<file path="config.mk">
export PLATFORM = ihp-sg13g2
export DESIGN_NAME = spi_slave_flat
export DESIGN_NICKNAME = d
export VERILOG_FILES = /design/src/rtl/spi_slave_if.sv /design/src/rtl/spi_slave.sv /design/src/flat_wrapper.sv
export SDC_FILE = /design/constraint.sdc
export NUM_CORES = 1
export LEC_CHECK = 0
export BUFFER_PORTS_ARGS = -buffer_cell sg13g2_buf_2
export CORE_MARGIN = 20
export CORE_UTILIZATION = 60
export CTS_BUF_LIST = sg13g2_buf_16
export DETAILED_ROUTE_END_ITERATION = 16
export HOLD_SLACK_MARGIN = 0.06
export PLACE_DENSITY = 0.86
export SLEW_MARGIN = 15
export SYNTH_ARGS = -nofsm -noshare
export SYNTH_HDL_FRONTEND = slang
export SYNTH_SLANG_ARGS = --single-unit
</file>
<file path="constraint.sdc">
create_clock -name clk -period 1.41 [get_ports clk]
set_input_delay 0.0705 -clock clk [delete_from_list [all_inputs] [get_ports clk]]
set_output_delay 0.0705 -clock clk [all_outputs]
set_load 0.005 [all_outputs]
</file>
<file path="src/rtl/spi_slave_if.sv">
// Bus bundle for the SPI responder: serial pins, tx handshake, rx output and status.
`timescale 1ns/1ps

interface spi_slave_if #(
  parameter int word_width = 8
);
  logic                  sck;
  logic                  ss_n;
  logic                  mosi;
  logic                  miso;
  logic                  miso_oe;
  logic [word_width-1:0] tx_data;
  logic                  tx_valid;
  logic                  tx_ready;
  logic [word_width-1:0] rx_data;
  logic                  rx_valid;
  logic                  underrun;
  logic                  busy;

  modport slave (
    input  sck, ss_n, mosi, tx_data, tx_valid,
    output miso, miso_oe, tx_ready, rx_data, rx_valid, underrun, busy
  );

  modport master (
    output sck, ss_n, mosi, tx_data, tx_valid,
    input  miso, miso_oe, tx_ready, rx_data, rx_valid, underrun, busy
  );
endinterface

</file>
<file path="src/rtl/spi_slave.sv">
// SPI responder: oversamples sck/ss_n/mosi on clk and shifts words bit-serially.
// Define SPI_SLAVE_LSB_FIRST_EN to run both directions LSB first (default MSB first).
`timescale 1ns/1ps

module spi_slave #(
  parameter int word_width = 8,
  parameter bit CPOL       = 1'b0,
  parameter bit CPHA       = 1'b0
) (
  input  logic         clk,
  input  logic         rst_n,
  spi_slave_if.slave   bus
);

  localparam int cnt_w = $clog2(word_width);
  localparam logic [cnt_w-1:0] last_bit = cnt_w'(word_width - 1);

  typedef enum logic {IDLE, SHIFT} state_t;

  state_t                state, next_state;
  logic [2:0]            sck_pipe, ss_pipe, mosi_pipe;
  logic [word_width-1:0] hold_reg, tx_shift, tx_next, rx_shift, rx_next, start_word;
  logic                  hold_full, pending, tx_bit;
  logic [cnt_w-1:0]      bit_cnt;
  logic                  lead, trail, sample_edge, shift_edge, ss_fall, ss_rise;
  logic                  word_start, word_done;

  // [0] and [1] form the synchroniser, [2] is the history bit for edge detection.
  always_ff @(posedge clk or negedge rst_n) begin
    if (!rst_n) begin
      sck_pipe  <= {3{CPOL}};
      ss_pipe   <= 3'b111;
      mosi_pipe <= 3'b000;
    end else begin
      // NOTE: sequential state uses <= so every flop samples pre-edge values; = here would collapse the pipeline.
      sck_pipe  <= {sck_pipe[1:0], bus.sck};
      ss_pipe   <= {ss_pipe[1:0], bus.ss_n};
      mosi_pipe <= {mosi_pipe[1:0], bus.mosi};
    end
  end

  assign lead        = (sck_pipe[2] == CPOL) && (sck_pipe[1] != CPOL);
  assign trail       = (sck_pipe[2] != CPOL) && (sck_pipe[1] == CPOL);
  assign sample_edge = CPHA ? trail : lead;
  assign shift_edge  = CPHA ? lead : trail;
  assign ss_fall     = ss_pipe[2] & ~ss_pipe[1];
  assign ss_rise     = ~ss_pipe[2] & ss_pipe[1];
  assign start_word  = hold_full ? hold_reg : '0;

  // mosi is taken from its history bit: the value held just before the detected sck edge.
`ifdef SPI_SLAVE_LSB_FIRST_EN
  assign rx_next = {mosi_pipe[2], rx_shift[word_width-1:1]};
  assign tx_bit  = tx_shift[0];
`else
  assign rx_next = {rx_shift[word_width-2:0], mosi_pipe[2]};
  assign tx_bit  = tx_shift[word_width-1];
`endif

  always_ff @(posedge clk or negedge rst_n) begin
    if (!rst_n) state <= IDLE;
    else        state <= next_state;
  end

  always_comb begin
    // NOTE: every output of this block gets a default first so no path leaves one unassigned (no latch).
    next_state = state;
    word_start = 1'b0;
    word_done  = 1'b0;
    case (state)
      IDLE: begin
        if (ss_fall) begin
          next_state = SHIFT;
          word_start = 1'b1;
        end
      end
      SHIFT: begin
        // A deselect coinciding with the last sample still delivers the word but starts no new one.
        if (sample_edge && bit_cnt == last_bit) begin
          word_done  = 1'b1;
          word_start = !ss_rise;
        end
        if (ss_rise) next_state = IDLE;
      end
      default: next_state = IDLE;
    endcase
  end

  always_ff @(posedge clk or negedge rst_n) begin
    if (!rst_n) begin
      hold_reg  <= '0;
      hold_full <= 1'b0;
      tx_shift  <= '0;
      tx_next   <= '0;
      pending   <= 1'b0;
      rx_shift  <= '0;
      bit_cnt   <= '0;
      bus.rx_data  <= '0;
      bus.rx_valid <= 1'b0;
      bus.underrun <= 1'b0;
    end else begin
      bus.rx_valid <= 1'b0;

      // A handshake landing on a word start fills the register only after that word took its value.
      if (bus.tx_valid && !hold_full) begin
        hold_reg  <= bus.tx_data;
        hold_full <= 1'b1;
      end else if (word_start) begin
        hold_full <= 1'b0;
      end
      if (word_start && !hold_full) bus.underrun <= 1'b1;

      if (state == IDLE) begin
        if (word_start) begin
          bit_cnt  <= '0;
          rx_shift <= '0;
          if (CPHA) begin
            tx_shift <= '0;
            tx_next  <= start_word;
            pending  <= 1'b1;
          end else begin
            tx_shift <= start_word;
            pending  <= 1'b0;
          end
        end
      end else begin
        if (shift_edge) begin
          if (pending) begin
            tx_shift <= tx_next;
            pending  <= 1'b0;
          end else begin
`ifdef SPI_SLAVE_LSB_FIRST_EN
            tx_shift <= {1'b0, tx_shift[word_width-1:1]};
`else
            tx_shift <= {tx_shift[word_width-2:0], 1'b0};
`endif
          end
        end
        if (sample_edge) begin
          rx_shift <= rx_next;
          bit_cnt  <= bit_cnt + 1'b1;
          if (word_done) begin
            bus.rx_data  <= rx_next;
            bus.rx_valid <= 1'b1;
            bit_cnt      <= '0;
          end
          // Back-to-back word: staged now, driven out on the next shift edge.
          if (word_start) begin
            tx_next <= start_word;
            pending <= 1'b1;
          end
        end
      end
    end
  end

  assign bus.miso     = (state == SHIFT) & tx_bit;
  assign bus.miso_oe  = (state == SHIFT);
  assign bus.busy     = (state == SHIFT);
  assign bus.tx_ready = ~hold_full;

endmodule

</file>
<file path="src/flat_wrapper.sv">
// flat-port wrapper written by rule: the top's interface ports become plain ports
module spi_slave_flat 
#(
  parameter int word_width = 8,
  parameter bit CPOL       = 1'b0,
  parameter bit CPHA       = 1'b0
)
  (clk, rst_n, bus_sck, bus_ss_n, bus_mosi, bus_tx_data, bus_tx_valid, bus_miso, bus_miso_oe, bus_tx_ready, bus_rx_data, bus_rx_valid, bus_underrun, bus_busy);
  spi_slave_if #(.word_width(word_width)) bus_i ();
  input  logic clk;
  input  logic rst_n;
  input wire logic [$bits(bus_i.sck)-1:0] bus_sck;
  input wire logic [$bits(bus_i.ss_n)-1:0] bus_ss_n;
  input wire logic [$bits(bus_i.mosi)-1:0] bus_mosi;
  input wire logic [$bits(bus_i.tx_data)-1:0] bus_tx_data;
  input wire logic [$bits(bus_i.tx_valid)-1:0] bus_tx_valid;
  output wire logic [$bits(bus_i.miso)-1:0] bus_miso;
  output wire logic [$bits(bus_i.miso_oe)-1:0] bus_miso_oe;
  output wire logic [$bits(bus_i.tx_ready)-1:0] bus_tx_ready;
  output wire logic [$bits(bus_i.rx_data)-1:0] bus_rx_data;
  output wire logic [$bits(bus_i.rx_valid)-1:0] bus_rx_valid;
  output wire logic [$bits(bus_i.underrun)-1:0] bus_underrun;
  output wire logic [$bits(bus_i.busy)-1:0] bus_busy;
  assign bus_i.sck = bus_sck;
  assign bus_i.ss_n = bus_ss_n;
  assign bus_i.mosi = bus_mosi;
  assign bus_i.tx_data = bus_tx_data;
  assign bus_i.tx_valid = bus_tx_valid;
  assign bus_miso = bus_i.miso;
  assign bus_miso_oe = bus_i.miso_oe;
  assign bus_tx_ready = bus_i.tx_ready;
  assign bus_rx_data = bus_i.rx_data;
  assign bus_rx_valid = bus_i.rx_valid;
  assign bus_underrun = bus_i.underrun;
  assign bus_busy = bus_i.busy;
  spi_slave #(.word_width(word_width), .CPOL(CPOL), .CPHA(CPHA)) u_core (.clk(clk), .rst_n(rst_n), .bus(bus_i));
endmodule
</file>
<file path="ihp-sg13g2_excerpts/config.mk">
# Excerpt of ihp-sg13g2/config.mk
# The design's config.mk overrides what is set with ?=.
export DONT_USE_CELLS += \
sg13g2_lgcp_1 \
sg13g2_sighold \
sg13g2_slgcp_1 \
sg13g2_dfrbp_2
export CORE_MARGIN ?= 17.5
export PLACE_DENSITY ?= 0.65
export MIN_ROUTING_LAYER    ?= Metal2
export MAX_ROUTING_LAYER    ?= Metal5
</file>
<file path="ihp-sg13g2_excerpts/tech.lef">
# Excerpt of ihp-sg13g2/lef/sg13g2_tech.lef
LAYER Metal1
  TYPE ROUTING ;
  DIRECTION HORIZONTAL ;
  PITCH 0.42 ;
  WIDTH 0.16 ;
END Metal1
LAYER Metal2
  TYPE ROUTING ;
  DIRECTION VERTICAL ;
  PITCH 0.48 ;
  WIDTH 0.20 ;
END Metal2
LAYER Metal3
  TYPE ROUTING ;
  DIRECTION HORIZONTAL ;
  PITCH 0.42 ;
  WIDTH 0.20 ;
END Metal3
LAYER Metal4
  TYPE ROUTING ;
  DIRECTION VERTICAL ;
  PITCH 0.48 ;
  WIDTH 0.20 ;
END Metal4
LAYER Metal5
  TYPE ROUTING ;
  DIRECTION HORIZONTAL ;
  PITCH 0.42 ;
  WIDTH 0.20 ;
END Metal5
# Excerpt of ihp-sg13g2/lef/sg13g2_stdcell.lef
SITE CoreSite
  CLASS CORE ;
  SIZE 0.48 BY 3.78 ;
END CoreSite
</file>
<file path="ihp-sg13g2_excerpts/setRC.tcl">
# Excerpt of ihp-sg13g2/setRC.tcl
# kohm/um and pF/um, for estimates until the routed wires are extracted.
set_layer_rc -layer Metal2 -resistance 2.53519E-03 -capacitance 1.69121E-04
set_layer_rc -layer Metal3 -resistance 1.54329E-03 -capacitance 1.82832E-04
set_layer_rc -layer Metal4 -resistance 6.31424E-04 -capacitance 1.66454E-04
set_layer_rc -layer Metal5 -resistance 6.84051E-04 -capacitance 8.57431E-05
set_wire_rc -signal -resistance 2.07259E-03 -capacitance 1.73072E-04
set_wire_rc -clock -resistance 2.48603E-03 -capacitance 1.44812E-04
</file>
<file path="ihp-sg13g2_excerpts/cells.lib">
/* Parts of the Liberty data used for synthesis and timing (excerpt, values as in the source). It
   holds, for a selection of cell families, the type with the most total area after synthesis of run
   1. It also covers part of the worst setup path after layout of run 1. Some of that path's arcs
   have their delay table, with only the index points near the path's slews and loads. Where several
   tables fit an arc's edges, the slowest sets its delay; tables that set no delay on this path are
   left out. Everything else is left out. */
/* ihp-sg13g2/lib/sg13g2_stdcell_typ_1p20V_25C.lib */
library (sg13g2_stdcell_typ_1p20V_25C) {
  delay_model : table_lookup;
  capacitive_load_unit (1,pf);
  leakage_power_unit : "1pW";
  time_unit : "1ns";
  voltage_unit : "1V";
  nom_temperature : 25;
  nom_voltage : 1.2;
  operating_conditions (sg13g2_stdcell_typ_1p20V_25C) {
    process : 1;
    temperature : 25;
    voltage : 1.2;
  }
  lu_table_template (TIMING_DELAY_7x7ds1) {
    variable_1 : input_net_transition;
    variable_2 : total_output_net_capacitance;
  }
  cell (sg13g2_buf_1) {
    area : 7.2576;
    pin (X) {
      direction : "output";
      function : "A";
      timing () {
        related_pin : "A";
        timing_sense : positive_unate;
        timing_type : combinational;
        cell_fall (TIMING_DELAY_7x7ds1) {
          index_1 ("0.174, 0.3294");
          index_2 ("0.001, 0.0234, 0.039");
          values ( \
            "0.105421, 0.163464, 0.198522", \
            "0.132725, 0.194589, 0.229552" \
          );
        }
      }
    }
    pin (A) {
      direction : "input";
      capacitance : 0.00226339;
    }
  }
  cell (sg13g2_dfrbpq_1) {
    area : 48.9888;
    cell_leakage_power : 510.516;
    pin (Q) {
      direction : "output";
      function : "IQ";
      timing () {
        related_pin : "CLK";
        timing_sense : non_unate;
        timing_type : rising_edge;
        cell_rise (TIMING_DELAY_7x7ds1) {
          index_1 ("0.0186, 0.0966, 0.174");
          index_2 ("0.001, 0.0234, 0.039");
          values ( \
            "0.156312, 0.221556, 0.264872", \
            "0.193883, 0.259702, 0.303134", \
            "0.219552, 0.28525, 0.328671" \
          );
        }
      }
    }
    pin (CLK) {
      direction : "input";
      capacitance : 0.00276968;
    }
    pin (D) {
      direction : "input";
      capacitance : 0.00141962;
    }
    pin (RESET_B) {
      direction : "input";
      capacitance : 0.00508666;
    }
    ff (IQ,IQN) {
      clear : "RESET_B'";
      clocked_on : "CLK";
      next_state : "D";
    }
  }
  cell (sg13g2_mux2_1) {
    area : 18.144;
    cell_leakage_power : 246.339;
    pin (X) {
      direction : "output";
      function : "(!S*A0)+(S*A1)";
    }
    pin (A0) {
      direction : "input";
      capacitance : 0.00278055;
    }
    pin (A1) {
      direction : "input";
      capacitance : 0.00288461;
    }
    pin (S) {
      direction : "input";
      capacitance : 0.00505031;
    }
  }
  cell (sg13g2_nand3b_1) {
    area : 12.7008;
    pin (Y) {
      direction : "output";
      function : "!(!A_N*B*C)";
      timing () {
        related_pin : "C";
        timing_sense : negative_unate;
        timing_type : combinational;
        cell_fall (TIMING_DELAY_7x7ds1) {
          index_1 ("0.0966, 0.174");
          index_2 ("0.001, 0.0234");
          values ( \
            "0.0852217, 0.226951", \
            "0.10193, 0.253028" \
          );
        }
      }
    }
    pin (A_N) {
      direction : "input";
      capacitance : 0.00222256;
    }
    pin (B) {
      direction : "input";
      capacitance : 0.00297309;
    }
    pin (C) {
      direction : "input";
      capacitance : 0.00298984;
    }
  }
  cell (sg13g2_o21ai_1) {
    area : 9.072;
    cell_leakage_power : 126.64;
    pin (Y) {
      direction : "output";
      function : "!((A1+A2)*B1)";
      timing () {
        related_pin : "A2";
        timing_sense : negative_unate;
        timing_type : combinational;
        cell_fall (TIMING_DELAY_7x7ds1) {
          index_1 ("0.3294, 0.6408");
          index_2 ("0.001, 0.0234, 0.039");
          values ( \
            "0.0903018, 0.244209, 0.320506", \
            "0.105905, 0.314431, 0.408094" \
          );
        }
      }
      timing () {
        related_pin : "B1";
        timing_sense : negative_unate;
        timing_type : combinational;
        when : "(!A1 * A2)";
        cell_rise (TIMING_DELAY_7x7ds1) {
          index_1 ("0.0966, 0.174, 0.3294");
          index_2 ("0.039, 0.0648");
          values ( \
            "0.200681, 0.287231", \
            "0.241251, 0.329751", \
            "0.311932, 0.411152" \
          );
        }
      }
    }
    pin (A1) {
      direction : "input";
      capacitance : 0.00337155;
    }
    pin (A2) {
      direction : "input";
      capacitance : 0.0033406;
    }
    pin (B1) {
      direction : "input";
      capacitance : 0.00320963;
    }
  }
}
</file>
# --- After elaboration in Yosys (flattened, before gate mapping) ---
# Cells that the tools add are included.
word_totals:
  regBits: 56
  in_bits: 14
  out_inout_bits: 14
  wordCells: 68
classes:
  addsub: 1
  n_eq_ne: 3
  n_mux: 28
  bitwise: 9
  n_reduce_logical: 13
op_table:
  columns: ["op", "count"]
  rows:
  - ["2-to-1 mux 8 bit", 5]
  - ["2-to-1 mux 7 bit", 3]
  - ["2-to-1 mux 1 bit", 14]
  - ["2-to-1 mux 3 bit", 4]
  - ["inverter 1 bit", 6]
  - ["AND reduction 3 bit", 2]
  - ["logical AND 1 bit", 5]
  - ["!= test 2 bit (second input constant)", 2]
  - ["case mux 1 bit (2 select lines)", 2]
  - ["AND reduction 2 bit", 2]
  - ["nonzero test 2 bit", 2]
  - ["adder 3 x 1 -> 3 bit (second input constant)", 1]
  - ["AND 1 bit", 3]
  - ["equality test 3 bit (second input constant)", 1]
  - ["zero test 1 bit", 2]

# --- Logic depth before layout (Yosys ltp) ---
# Gate-level depths: netlist of run 1.
logic_depth:
  ltp_word: 8
  ltp_mapped: 6
  depth_no_buf: 3

# --- Worst setup path after synthesis of run 1 ---
# Ideal clock, no wire load.
synth_timing:
  path_kind: "reg-to-reg"
  startpoint: "register u_core.sck_pipe[2]"
  endpoint: "register u_core.tx_next[1]"
  setup_time_ps: 122
  arrival_time_ps: 839
  required_ps: 1288
  path_slack_ps: 450
  path_stages_with_launch: 6
  n_path_buf: 2
  synth_period_minus_slack_ps: 960
  cell_sequence: "dfrbpq_1 buf_8 nand3b_1 buf_4 nor3_2 mux2_1"
synth_between:
  elab_chain_cells: 6
synth_rtl:
  columns: ["element", "line", "rtl"]
  rows:
  - ["start: declaration", "spi_slave.sv:21", "logic [2:0] sck_pipe, ss_pipe, mosi_pipe;"]
  - ["start signal: assignment", "spi_slave.sv:31", "sck_pipe <= {3{CPOL}};"]
  - ["start signal: assignment", "spi_slave.sv:36", "sck_pipe <= {sck_pipe[1:0], bus.sck};"]
  - ["inverter 1 bit (*)", "spi_slave.sv:42", "assign lead = (sck_pipe[2] == CPOL) && (sck_pipe[1] != CPOL);"]
  - ["logical AND 1 bit (*)", "spi_slave.sv:42", null]
  - ["logical AND 1 bit", "spi_slave.sv:78", "if (sample_edge && bit_cnt == last_bit) begin"]
  - ["2-to-1 mux 1 bit", "spi_slave.sv:78", null]
  - ["case mux 1 bit (2 select lines)", "spi_slave.sv:69", "case (state)"]
  - ["AND reduction 3 bit (no line) (*)", null, null]
  - ["end signal: assignment", "spi_slave.sv:118", "tx_next <= start_word;"]
  - ["end signal: assignment", "spi_slave.sv:148", "tx_next <= start_word;"]
  - ["end: declaration", "spi_slave.sv:22", "logic [word_width-1:0] hold_reg, tx_shift, tx_next, rx_shift, rx_next, start_word;"]
# Mark *: on every way between the ends. The rest lies on a longest branch, timed or not.
# A chain may end at the register's enable or synchronous reset.

# --- Final worst setup path of run 1 ---
layout_timing:
  startpoint: "register u_core.state, in the netlist u_core.bus.busy"
  endpoint: "register u_core.rx_shift[5]"
layout_between:
  elab_chain_cells: 4
  word_cells_on_any_way: 6
  classes_between: "1 x eq/ne; 2 x mux; 1 x bitwise; 2 x reduce/logical"
layout_rtl:
  columns: ["element", "line", "rtl"]
  rows:
  - ["start: declaration", "spi_slave.sv:20", "state_t state, next_state;"]
  - ["start signal: assignment", "spi_slave.sv:61", "else state <= next_state;"]
  - ["inverter 1 bit", null, null]
  - ["case mux 1 bit (2 select lines)", "spi_slave.sv:69", null]
  - ["nonzero test 2 bit (no line)", null, null]
  - ["AND reduction 2 bit (no line)", null, null]
  - ["end signal: assignment", "spi_slave.sv:139", "rx_shift <= rx_next;"]
  - ["end: declaration", "spi_slave.sv:22", null]
# Several ways; a longest one is shown, not always the timed one.

# --- Cells and area after synthesis of run 1, for the excerpt's cell types ---
synth_cells_by_type:
  columns: ["lib_cell", "count", "total_area_um2"]
  rows:
  - ["dfrbpq_1", 56, 2743.4]
  - ["mux2_1", 19, 344.7]
  - ["o21ai_1", 17, 154.2]
  - ["buf_1", 6, 43.5]
  - ["nand3b_1", 2, 25.4]
  - ["types not in the excerpt (21)", 119, 1090.4]
  - ["all cells", 219, 4401.7]

# --- Cell delays on the worst setup path of the routed design of run 1 ---
# Loads are pin plus wire capacitance. Wire resistance can move a delay away from a plain table lookup.
layout_launch:
  path_kind: "reg-to-reg"
  launch_clk_at_ns: 0.1603
layout_path_arcs:
  columns: ["lib_cell", "pins", "edge_in_out", "wire_delay_in_ns", "in_slew_ns", "fanout", "output_load_pF", "arc_delay_ns", "out_arrival_ns"]
  rows:
  - ["dfrbpq_1", "CLK to Q", "rise to rise", 0.0000, 0.0234, 6, 0.0231, 0.2229, 0.3832]
  - ["nand3b_1", "C to Y", "rise to fall", 0.0002, 0.1000, 5, 0.0226, 0.2231, 0.6065]
  - ["buf_1", "A to X", "fall to fall", 0.0003, 0.2086, 8, 0.0342, 0.1944, 0.8011]
  - ["o21ai_1", "B1 to Y", "fall to rise", 0.0002, 0.1126, 8, 0.0432, 0.2225, 1.0238]
  - ["o21ai_1", "A2 to Y", "rise to fall", 0.0010, 0.4502, 1, 0.0080, 0.1508, 1.1756]
layout_capture:
  arrival_time_ns: 1.1757
  required_ns: 1.4277
  path_slack_ns: 0.2520

==> impl_metrics.py, run 1 <==
metrics = {
    "critical_path": {
        "rrSetupSlack_ns": 0.25,
        "cp_data_required_time_ns": 1.43,
        "crit_fanout": 8,
        "cp_slowest_cell": "dfrbpq_1",
        "worstSetupEndpointType": "flop",
        "path_cells": "nand3b_1 > buf_1 > o21ai_1 > o21ai_1",
        "rr_worst_depth": 4,
        "worstReg2RegEnd": "u_core.rx_shift[5]$_DFFE_PN0P_",
        "critPathArrivalTime_ns": 1.18,
        "r2r_start": "u_core.bus.busy$_DFF_PN0_",
        "crit_top_cell": "o21ai_1",
        "critical_path.max_stage_delay_ns": 0.22,
        "cp_top_family": "compound AO/OA/AOI/OAI gates",
        "cp-start-kind": "flop",
        "path_class": "reg -> reg",
        "critical_path_buf_inv_count": 1,
    },
    "min_path": {
        "min_path_cells": 3,
        "min_to": "u_core.hold_reg[1]$_DFFE_PN0P_",
        "worstHoldStart": "bus_tx_data[1]",
        "holdCritPathClass": "in -> reg",
    },
    "global_routing": {
        "overflow": 0,
        "grt_antenna_before_repair": 0,
        "use_metal3_pct": 10.3,
        "metal2_usage_pct": 15.1,
        "top_usage_layer": "Metal2",
        "gr-usage-metal4_pct": 0.0299,
        "grt_start_max_net_pins": 9,
        "grt_pass1_wl_um": 10800,
        "track_usage_pct": 6.21,
        "first_global_vias": 1730,
    },
    "clock_tree": {
        "clock_sinks": 56,
        "cts_buffers": 9,
        "h-tree-depth": 3,
        "postCtsSetupBuffers": 0,
        "clkTransAtPathRegs_ns": 0.02,
        "clk_latency_ns": 0.16,
        "cts-root-buf": "buf_16",
        "clk_path_buf_depth": 2,
        "cts_resized": 0,
        "cts_tree": "done",
    },
    "die": {
        "die_w_um": 126,
        "ios": 28,
        "placementRows": 21,
        "taps": 0,
        "die_h_um": 126,
        "core_sq_um": 6780,
        "initial_utilization_pct": 64.9,
        "die-area_sq_um": 15800,
    },
    "timing": {
        "hold_viol": 0,
        "whs_ns": 0.0811,
        "fin_crit_sh_pct": 82.1,
        "min_period_ns": 1.16,
        "fmax_mhz": 864,
        "setup_viol": 0,
        "drv_slew": 0,
        "maxSlewHeadroom_pct": 82.0,
        "finClkSkew_ns": 0.00239,
        "rsz0062_at_grt": "no",
        "drv_fanout": 0,
        "tns_ns": 0,
        "tightest_slew_ns": 0.450,
    },
    "placed_design": {
        "hpwl_um": 4990,
        "place_congestion": 0.488,
        "portBuffers": 27,
    },
    "run_status": {
        "status": "completed",
    },
    "yosys": {
        "ys_seq_area_share_pct": 62.3,
        "synthCells": 219,
        "netlist_area_sq_um": 4400,
        "postSynthAreaPerCell_sq_um": 20.1,
        "synth_nets": 233,
        "ys_top_cells_by_area": "dfrbpq_1, mux2_1, o21ai_1, inv_1, a221oi_1",
        "yosys.area.top_type": "dfrbpq_1",
        "postSynth.topFlopCell": "dfrbpq_1",
        "synth_warnings": 1,
        "ys_ff_latch": 56,
        "synth.top_cell.area_share_pct": 62.3,
        "ys_types": 26,
    },
    "routing": {
        "wirelength_um": 6710,
        "drtIter0Drc": 101,
        "viasPerCell": 6.12,
        "drtPass1Iterations": 4,
        "drc_errors": 0,
        "vias": 1659,
        "ant_nets": 0,
        "wire_per_inst_um": 24.8,
    },
    "pwr": {
        "total_power_w": 0.00466,
        "power.share.sequential_pct": 58.9,
        "clkPwrFrac_pct": 28.8,
        "switching_share_pct": 17.9,
        "combPwrFrac_pct": 12.2,
        "p_leak_nw": 144,
        "power.density_nw_per_um2": 897,
        "ir_worst_vdd_mv": 5.96,
        "p_sw_w": 0.000832,
        "power.internal_w": 0.00383,
    },
    "finish": {
        "n_antenna_cell": 0,
        "syn_to_final_growth_pct": 18.0,
        "filler_cell_count": 242,
        "fin_nets": 287,
        "fin_util_pct": 76.6,
        "drive_gt1_share_pct": 14.4,
    },
    "run": {
        "maxCapViolations": 0,
    },
}
-- how the worst max path moves through the flow --
stage / start / to / cells after the start
after floorplan: u_core.sck_pipe[2]$_DFF_PN0_ / u_core.tx_next[1]$_DFFE_PN0P_ / 5
after global placement: u_core.bus.busy$_DFF_PN0_ / u_core.bus.rx_data[0]$_DFFE_PN0P_ / 4
after global routing: u_core.bus.busy$_DFF_PN0_ / u_core.rx_shift[5]$_DFFE_PN0P_ / 4
after detailed placement: u_core.bit_cnt[2]$_DFFE_PN0P_ / u_core.bus.rx_data[4]$_DFFE_PN0P_ / 4
final: u_core.bus.busy$_DFF_PN0_ / u_core.rx_shift[5]$_DFFE_PN0P_ / 4
after CTS: u_core.bus.busy$_DFF_PN0_ / bus_miso / 5
-- worst register-to-register path, delay by kind of cell, from the launching register on --
family,cells,stage delay [ns]
AND/OR/NAND/NOR,1,0.22
flip-flops,1,0.22
buffers and inverters,1,0.19
AO/OA/AOI/OAI,2,0.37
-- kinds of logic after synthesis --
kind of cell,count (synthesis),synth area share (%)
simple gates,67,14.1
compound gates,40,9.73
mux,19,7.83
buf+inv,37,6.02
flops,56,62.3
-- synthesized netlist by cell type (3+ instances only) --
library cell	instances
a21o_1	5
nor3_1	6
or3_1	8
a21oi_1	8
nor2_1	10
or2_1	6
nand3_1	3
mux2_1	19
nor2b_1	3
inv_1	26
a221oi_1	8
dfrbpq_1	56
nor4_1	3
buf_1	6
nand2b_1	8
o21ai_1	17
nand2_1	14
-- stage by stage --
step           cell area (sq um)  setup slack (ns)  instances
2_1_floorplan               4400             0.450        219
3_3_place_gp                4670             0.345        255
3_5_place_dp                4670             0.297        255
4_1_cts                     5190             0.260        271
5_1_grt                     5190             0.161        271
6_report                    5190             0.252        271
-- layout make-up --
class	count	area (sq um)	share of cell area (%)
multi-input combinational	126	1390	26.8
timing repair buffer	54	506	9.75
sequential	56	2740	52.8
inverter	26	142	2.73
clock buffer	9	408	7.86
-- timing repair --
item                                    in CTS  in global routing
hold endpoints to repair                     7                  0
hold buffers                                 7                  0
endpoints found under the setup margin       0                  0
-- power groups by stage --
stage / combinational, W / sequential (W) / clock (W)
after global placement: 0.000539 / 0.00276 / 0
after global routing: 0.000638 / 0.00277 / 0.00141
final: 0.000569 / 0.00275 / 0.00134
after detailed placement: 0.000552 / 0.00276 / 0
after floorplan: 0.000398 / 0.00273 / 0
after CTS: 0.000572 / 0.00275 / 0.00136
-- layout by cell type, fill, tap and decap left out, drive strengths merged --
cell / n
mux2: 19
nand2: 14
nor3: 7
a21o: 5
and3: 1
inv: 26
a221oi: 8
nand3b: 2
dfrbpq: 56
or3: 8
and2: 1
nand2b: 8
nor4: 3
nor2: 10
a21oi: 8
nand3: 3
dlygate4sd3: 7
o21ai: 17
nor2b: 4
or2: 6
a22oi: 2
buf: 56
-- layer usage --
layer	up-vias	part of all wire, %	routed length, um
Metal1	892	-	-
Metal2	734	50	3380
Metal3	33	48	3190
Metal4	0	2.1	141
Metal5	-	0	0
(Power assumes the default switching activity.)
==> run 2, diff against run 1 <==
Settings changed: CORE_UTILIZATION 60 to 51, PLACE_DENSITY 0.86 to 0.77.
Clock period 1.41 ns to 1 ns, I/O delays scaled along.
==> impl_metrics.py, run 2 (synthesis gave the netlist of run 1 again) <==
metrics = {
    "pwr": {
        "p_leak_nw": 203,
        "power.density_nw_per_um2": 1220,
        "total_power_w": 0.00664,
        "ir_worst_vdd_mv": 16.1,
    },
    "critical_path": {
        "r2r_start": "u_core.sck_pipe[2]$_DFF_PN0_",
        "rrSetupSlack_ns": 0.002,
        "worstReg2RegEnd": "u_core.hold_full$_DFFE_PN0P_",
        "cp-start-kind": "flop",
        "rr_worst_depth": 4,
        "cp_data_required_time_ns": 1.04,
        "critPathArrivalTime_ns": 1.04,
        "path_class": "reg -> reg",
        "crit_fanout": 5,
        "worstSetupEndpointType": "flop",
    },
    "placed_design": {
        "portBuffers": 27,
        "place_congestion": 0.481,
        "place_area_sq_um": 4800,
        "dpl.cell_count": 269,
        "hpwl_um": 5260,
    },
    "routing": {
        "viasPerCell": 5.78,
        "vias": 1688,
        "drc_errors": 0,
        "ant_nets": 0,
        "wire_per_inst_um": 23.7,
        "wirelength_um": 6910,
        "drtPass1Iterations": 4,
        "drtIter0Drc": 92,
    },
    "clock_tree": {
        "clk_latency_ns": 0.16,
        "cts-root-buf": "buf_16",
        "clk_path_buf_depth": 2,
        "h-tree-depth": 3,
        "cts_tree": "done",
        "clock_sinks": 56,
        "clkTransAtPathRegs_ns": 0.02,
        "cts_buffers": 9,
    },
    "timing": {
        "hold_viol": 0,
        "whs_ns": 0.0807,
        "maxSlewHeadroom_pct": 89.3,
        "drv_fanout": 0,
        "setup_viol": 0,
        "min_period_ns": 0.998,
        "fmax_mhz": 1000,
        "finClkSkew_ns": 0.00184,
        "tightest_slew_ns": 0.269,
        "drv_slew": 0,
        "rsz0062_at_grt": "yes",
        "fin_crit_sh_pct": 99.8,
    },
    "finish": {
        "layout_common_cells": "dfrbpq_1, buf_2, buf_1",
        "final_common_cell": "dfrbpq_1",
        "fin_nets": 308,
        "fin_cells": 292,
        "fin_util_pct": 67.8,
        "drive_gt1_share_pct": 20.2,
        "fin_area_sq_um": 5460,
        "syn_to_final_growth_pct": 24.1,
        "n_antenna_cell": 0,
    },
    "run": {
        "maxCapViolations": 0,
    },
    "run_status": {
        "status": "completed",
    },
    "min_path": {
        "min_path_cells": 2,
        "holdCritPathClass": "in -> reg",
        "worstHoldStart": "bus_tx_data[7]",
        "min_to": "u_core.hold_reg[7]$_DFFE_PN0P_",
    },
    "die": {
        "die_w_um": 133,
        "core_sq_um": 8050,
        "taps": 0,
        "placementRows": 23,
        "ios": 28,
        "initial_utilization_pct": 54.7,
        "die_h_um": 133,
        "die-area_sq_um": 17700,
    },
    "global_routing": {
        "track_usage_pct": 5.59,
        "grt_antenna_before_repair": 0,
        "first_global_vias": 1735,
        "grt_pass1_wl_um": 10900,
        "overflow": 0,
        "grt_start_max_net_pins": 9,
    },
}
-- run 2: metrics by stage --
stage               setup slack [ns]  setup TNS [ns]
finish                       0.00219               0
global route                 -0.0541          -0.315
CTS                          0.00526               0
detailed placement           -0.0313         -0.0871
global placement              0.0219               0
floorplan                     0.0397               0
-- run 2: timing repair --
action / CTS / global route
setup buffers: 3 / 3
pin swaps: 2 / 6
gates resized for setup: 2 / 13
hold buffers: 8 / 0
endpoints found under the setup margin: 11 / 28
hold endpoints to repair: 8 / 0
-- run 2: layout make-up --
type                       count  area, sq um
clock buffer                   9          408
fill                         365         2590
inverter                      26          142
multi-input combinational    126         1420
sequential                    56         2750
timing repair buffer          75          738
-- run 2: metal layers --
layer   track usage (%)  routed length [um]  share of wire [%]  vias up
Metal4                0                 128                1.9        0
Metal5                0                   0                  0        -
Metal3             8.98                3070                 44       29
Metal2             14.0                3710                 54      725
Metal1                -                   -                  -      934
-- run 2: critical path: stages (launching register included) --
cell and delay, ns:
dfrbpq_1 0.17, nand3b_1 0.19, buf_2 0.15, or3_1 0.22, a21o_1 0.15
-- run 2: worst max-delay path by stage --
stage,from,end,slack (ns)
2_1_floorplan,u_core.sck_pipe[2]$_DFF_PN0_,u_core.tx_next[1]$_DFFE_PN0P_,0.04
3_3_place_gp,u_core.bus.busy$_DFF_PN0_,u_core.tx_shift[5]$_DFFE_PN0P_,0.02
3_5_place_dp,u_core.sck_pipe[1]$_DFF_PN0_,u_core.rx_shift[4]$_DFFE_PN0P_,-0.03
4_1_cts,u_core.sck_pipe[2]$_DFF_PN0_,u_core.tx_next[7]$_DFFE_PN0P_,0.005
5_1_grt,u_core.sck_pipe[2]$_DFF_PN0_,u_core.hold_full$_DFFE_PN0P_,-0.05
6_report,u_core.sck_pipe[2]$_DFF_PN0_,u_core.hold_full$_DFFE_PN0P_,0.002
-- run 2: power breakdown --
group          switching (W)  internal [W]  total (W)
Combinational       0.000441      0.000426   0.000868
Sequential          0.000175       0.00371    0.00388
Clock               0.000577       0.00131    0.00188
Total                0.00119       0.00544    0.00664
==> run 3, diff against run 2 <==
Settings changed: GPL_TIMING_DRIVEN set to 0.
==> impl_metrics.py, run 3 (synthesis gave the netlist of run 1 again) <==
metrics = {
    "run_status": {
        "status": "complete, but fails checks",
        "failed_checks": "setup timing",
    },
    "finish": {
        "seq_area_sq_um": 2750,
        "layout_common_cells": "dfrbpq_1, buf_1, buf_2",
        "n_antenna_cell": 0,
        "syn_to_final_growth_pct": 26.6,
        "final_common_cell": "dfrbpq_1",
        "drive_gt1_share_pct": 20.0,
        "fin_nets": 316,
        "filler_cell_count": 334,
        "multi_input_area_sq_um": 1410,
    },
    "routing": {
        "drtIter0Drc": 84,
        "drc_errors": 0,
        "vias": 1761,
        "wirelength_um": 7430,
        "wire_per_inst_um": 24.8,
        "drtPass1Iterations": 4,
        "viasPerCell": 5.87,
        "ant_nets": 0,
    },
    "timing": {
        "hold_viol": 0,
        "maxSlewHeadroom_pct": 90.5,
        "rsz0062_at_grt": "yes",
        "drv_fanout": 0,
        "fmax_mhz": 990,
        "tightest_slew_ns": 0.239,
        "setup_slack_ns": -0.00976,
        "whs_ns": 0.0917,
        "finClkSkew_ns": 0.00130,
        "drv_slew": 0,
        "setup_viol": 5,
        "min_period_ns": 1.01,
        "fin_crit_sh_pct": 101,
        "tns_ns": -0.0176,
    },
    "clock_tree": {
        "clk_latency_ns": 0.16,
        "cts_buffers": 9,
        "h-tree-depth": 3,
        "cts_tree": "done",
        "cts-root-buf": "buf_16",
        "clkTransAtPathRegs_ns": 0.02,
        "clock_sinks": 56,
        "clk_path_buf_depth": 2,
    },
    "critical_path": {
        "critical_path.max_stage_delay_ns": 0.19,
        "critPathArrivalTime_ns": 1.05,
        "cp_top_family": "buffers and inverters",
        "rr_worst_depth": 6,
        "cp_data_required_time_ns": 1.04,
        "worstSetupEndpointType": "flop",
        "worst-path-stages": 6,
        "worstReg2RegEnd": "u_core.tx_next[5]$_DFFE_PN0P_",
        "path_class": "reg -> reg",
        "cp_slowest_cell": "dfrbpq_2",
        "critical_path_buf_inv_count": 3,
        "crit_top_cell": "buf_8",
        "path_cells": "buf_8 > nand3b_1 > buf_4 > nor3_2 > buf_8 > mux2_1",
        "cp-start-kind": "flop",
        "crit_fanout": 8,
        "rrSetupSlack_ns": -0.01,
        "r2r_start": "u_core.sck_pipe[2]$_DFF_PN0_",
    },
    "pwr": {
        "power.density_nw_per_um2": 1200,
        "switching_share_pct": 18.1,
        "p_leak_nw": 204,
        "clkPwrFrac_pct": 28.5,
        "p_sw_w": 0.00121,
        "power.share.sequential_pct": 58.0,
        "combPwrFrac_pct": 13.5,
        "power.internal_w": 0.00547,
        "ir_worst_vdd_mv": 9.48,
        "total_power_w": 0.00668,
    },
    "die": {
        "die-area_sq_um": 17700,
        "initial_utilization_pct": 54.7,
        "die_h_um": 133,
        "placementRows": 23,
        "core_sq_um": 8050,
        "die_w_um": 133,
        "taps": 0,
        "ios": 28,
    },
    "global_routing": {
        "overflow": 0,
        "track_usage_pct": 5.90,
        "first_global_vias": 1827,
        "grt_pass1_wl_um": 11500,
        "grt_antenna_before_repair": 0,
        "grt_start_max_net_pins": 9,
    },
    "placed_design": {
        "hpwl_um": 5120,
        "place_congestion": 0.481,
        "place_ws_ns": -0.346,
        "portBuffers": 27,
    },
    "min_path": {
        "holdCritPathClass": "in -> reg",
        "min_to": "u_core.hold_reg[7]$_DFFE_PN0P_",
        "min_path_cells": 2,
        "worstHoldStart": "bus_tx_data[7]",
    },
    "run": {
        "maxCapViolations": 0,
    },
}
[run 3: cell count changes in the layout (fill, tap and decap cells not counted), moves of 3 or more]
| cell | change |
|---|---|
| buf_1 | +6 |
| buf_2 | -5 |
| buf_4 | +4 |
| buf_8 | +3 |
| nor3_1 | +3 |
| nor3_2 | -3 |
[run 3: worst max-delay path by stage]
stage	from	end	slack, ns
final	u_core.sck_pipe[2]$_DFF_PN0_	u_core.tx_next[5]$_DFFE_PN0P_	-0.01
after global routing	u_core.sck_pipe[2]$_DFF_PN0_	u_core.tx_next[5]$_DFFE_PN0P_	-0.06
after detailed placement	u_core.sck_pipe[2]$_DFF_PN0_	u_core.bus.rx_data[6]$_DFFE_PN0P_	-0.35
after CTS	u_core.sck_pipe[2]$_DFF_PN0_	u_core.tx_next[5]$_DFFE_PN0P_	-0.002
after floorplan	u_core.sck_pipe[2]$_DFF_PN0_	u_core.tx_next[1]$_DFFE_PN0P_	0.04
after global placement	u_core.bit_cnt[2]$_DFFE_PN0P_	u_core.tx_next[5]$_DFFE_PN0P_	-0.12
[run 3: area by class of cell]
type                    instances  share of cell area (%)
repair buffers                 74                    13.7
flip-flops and latches         56                    49.3
inverters                      26                    2.57
plain buffers                   9                    1.79
multi-input cells             126                    25.3
clock buffers                   9                    7.33
[run 3: routing by layer]
| metal | wire length (um) | part of all wire (%) | global-route usage (%) | vias to the layer above |
|---|---|---|---|---|
| Metal1 | - | - | - | 953 |
| Metal2 | 4070 | 55 | 15.2 | 792 |
| Metal3 | 3300 | 44 | 9.18 | 16 |
| Metal4 | 65 | 0.87 | 0 | 0 |
| Metal5 | 0 | 0 | 0 | - |
[run 3: power groups by stage]
stage | registers (W) | clock network [W] | logic (W)
6_report | 0.00387 | 0.00190 | 0.000903
5_1_grt | 0.00391 | 0.00199 | 0.00101
4_1_cts | 0.00387 | 0.00193 | 0.000877
3_5_place_dp | 0.00389 | 0 | 0.000815
3_3_place_gp | 0.00388 | 0 | 0.000762
2_1_floorplan | 0.00384 | 0 | 0.000561
[run 3: through the flow]
| step | cells | area (sq um) | utilization [%] |
|---|---|---|---|
| after floorplan | 219 | 4400 | - |
| after global placement | 246 | 4650 | 57.7 |
| after detailed placement | 264 | 4780 | 59.3 |
| after CTS | 292 | 5490 | 68.1 |
| after global routing | 300 | 5570 | 69.2 |
| final | 300 | 5570 | 69.2 |
[run 3: what timing repair did]
item / 4_1_cts / 5_1_grt
gates cloned: 0 / 0
setup buffers: 12 / 9
hold buffers: 8 / 0
hold endpoints to repair: 8 / 0
setup endpoints to repair: 42 / 35
gates resized for setup: 20 / 7
pin swaps: 6 / 5
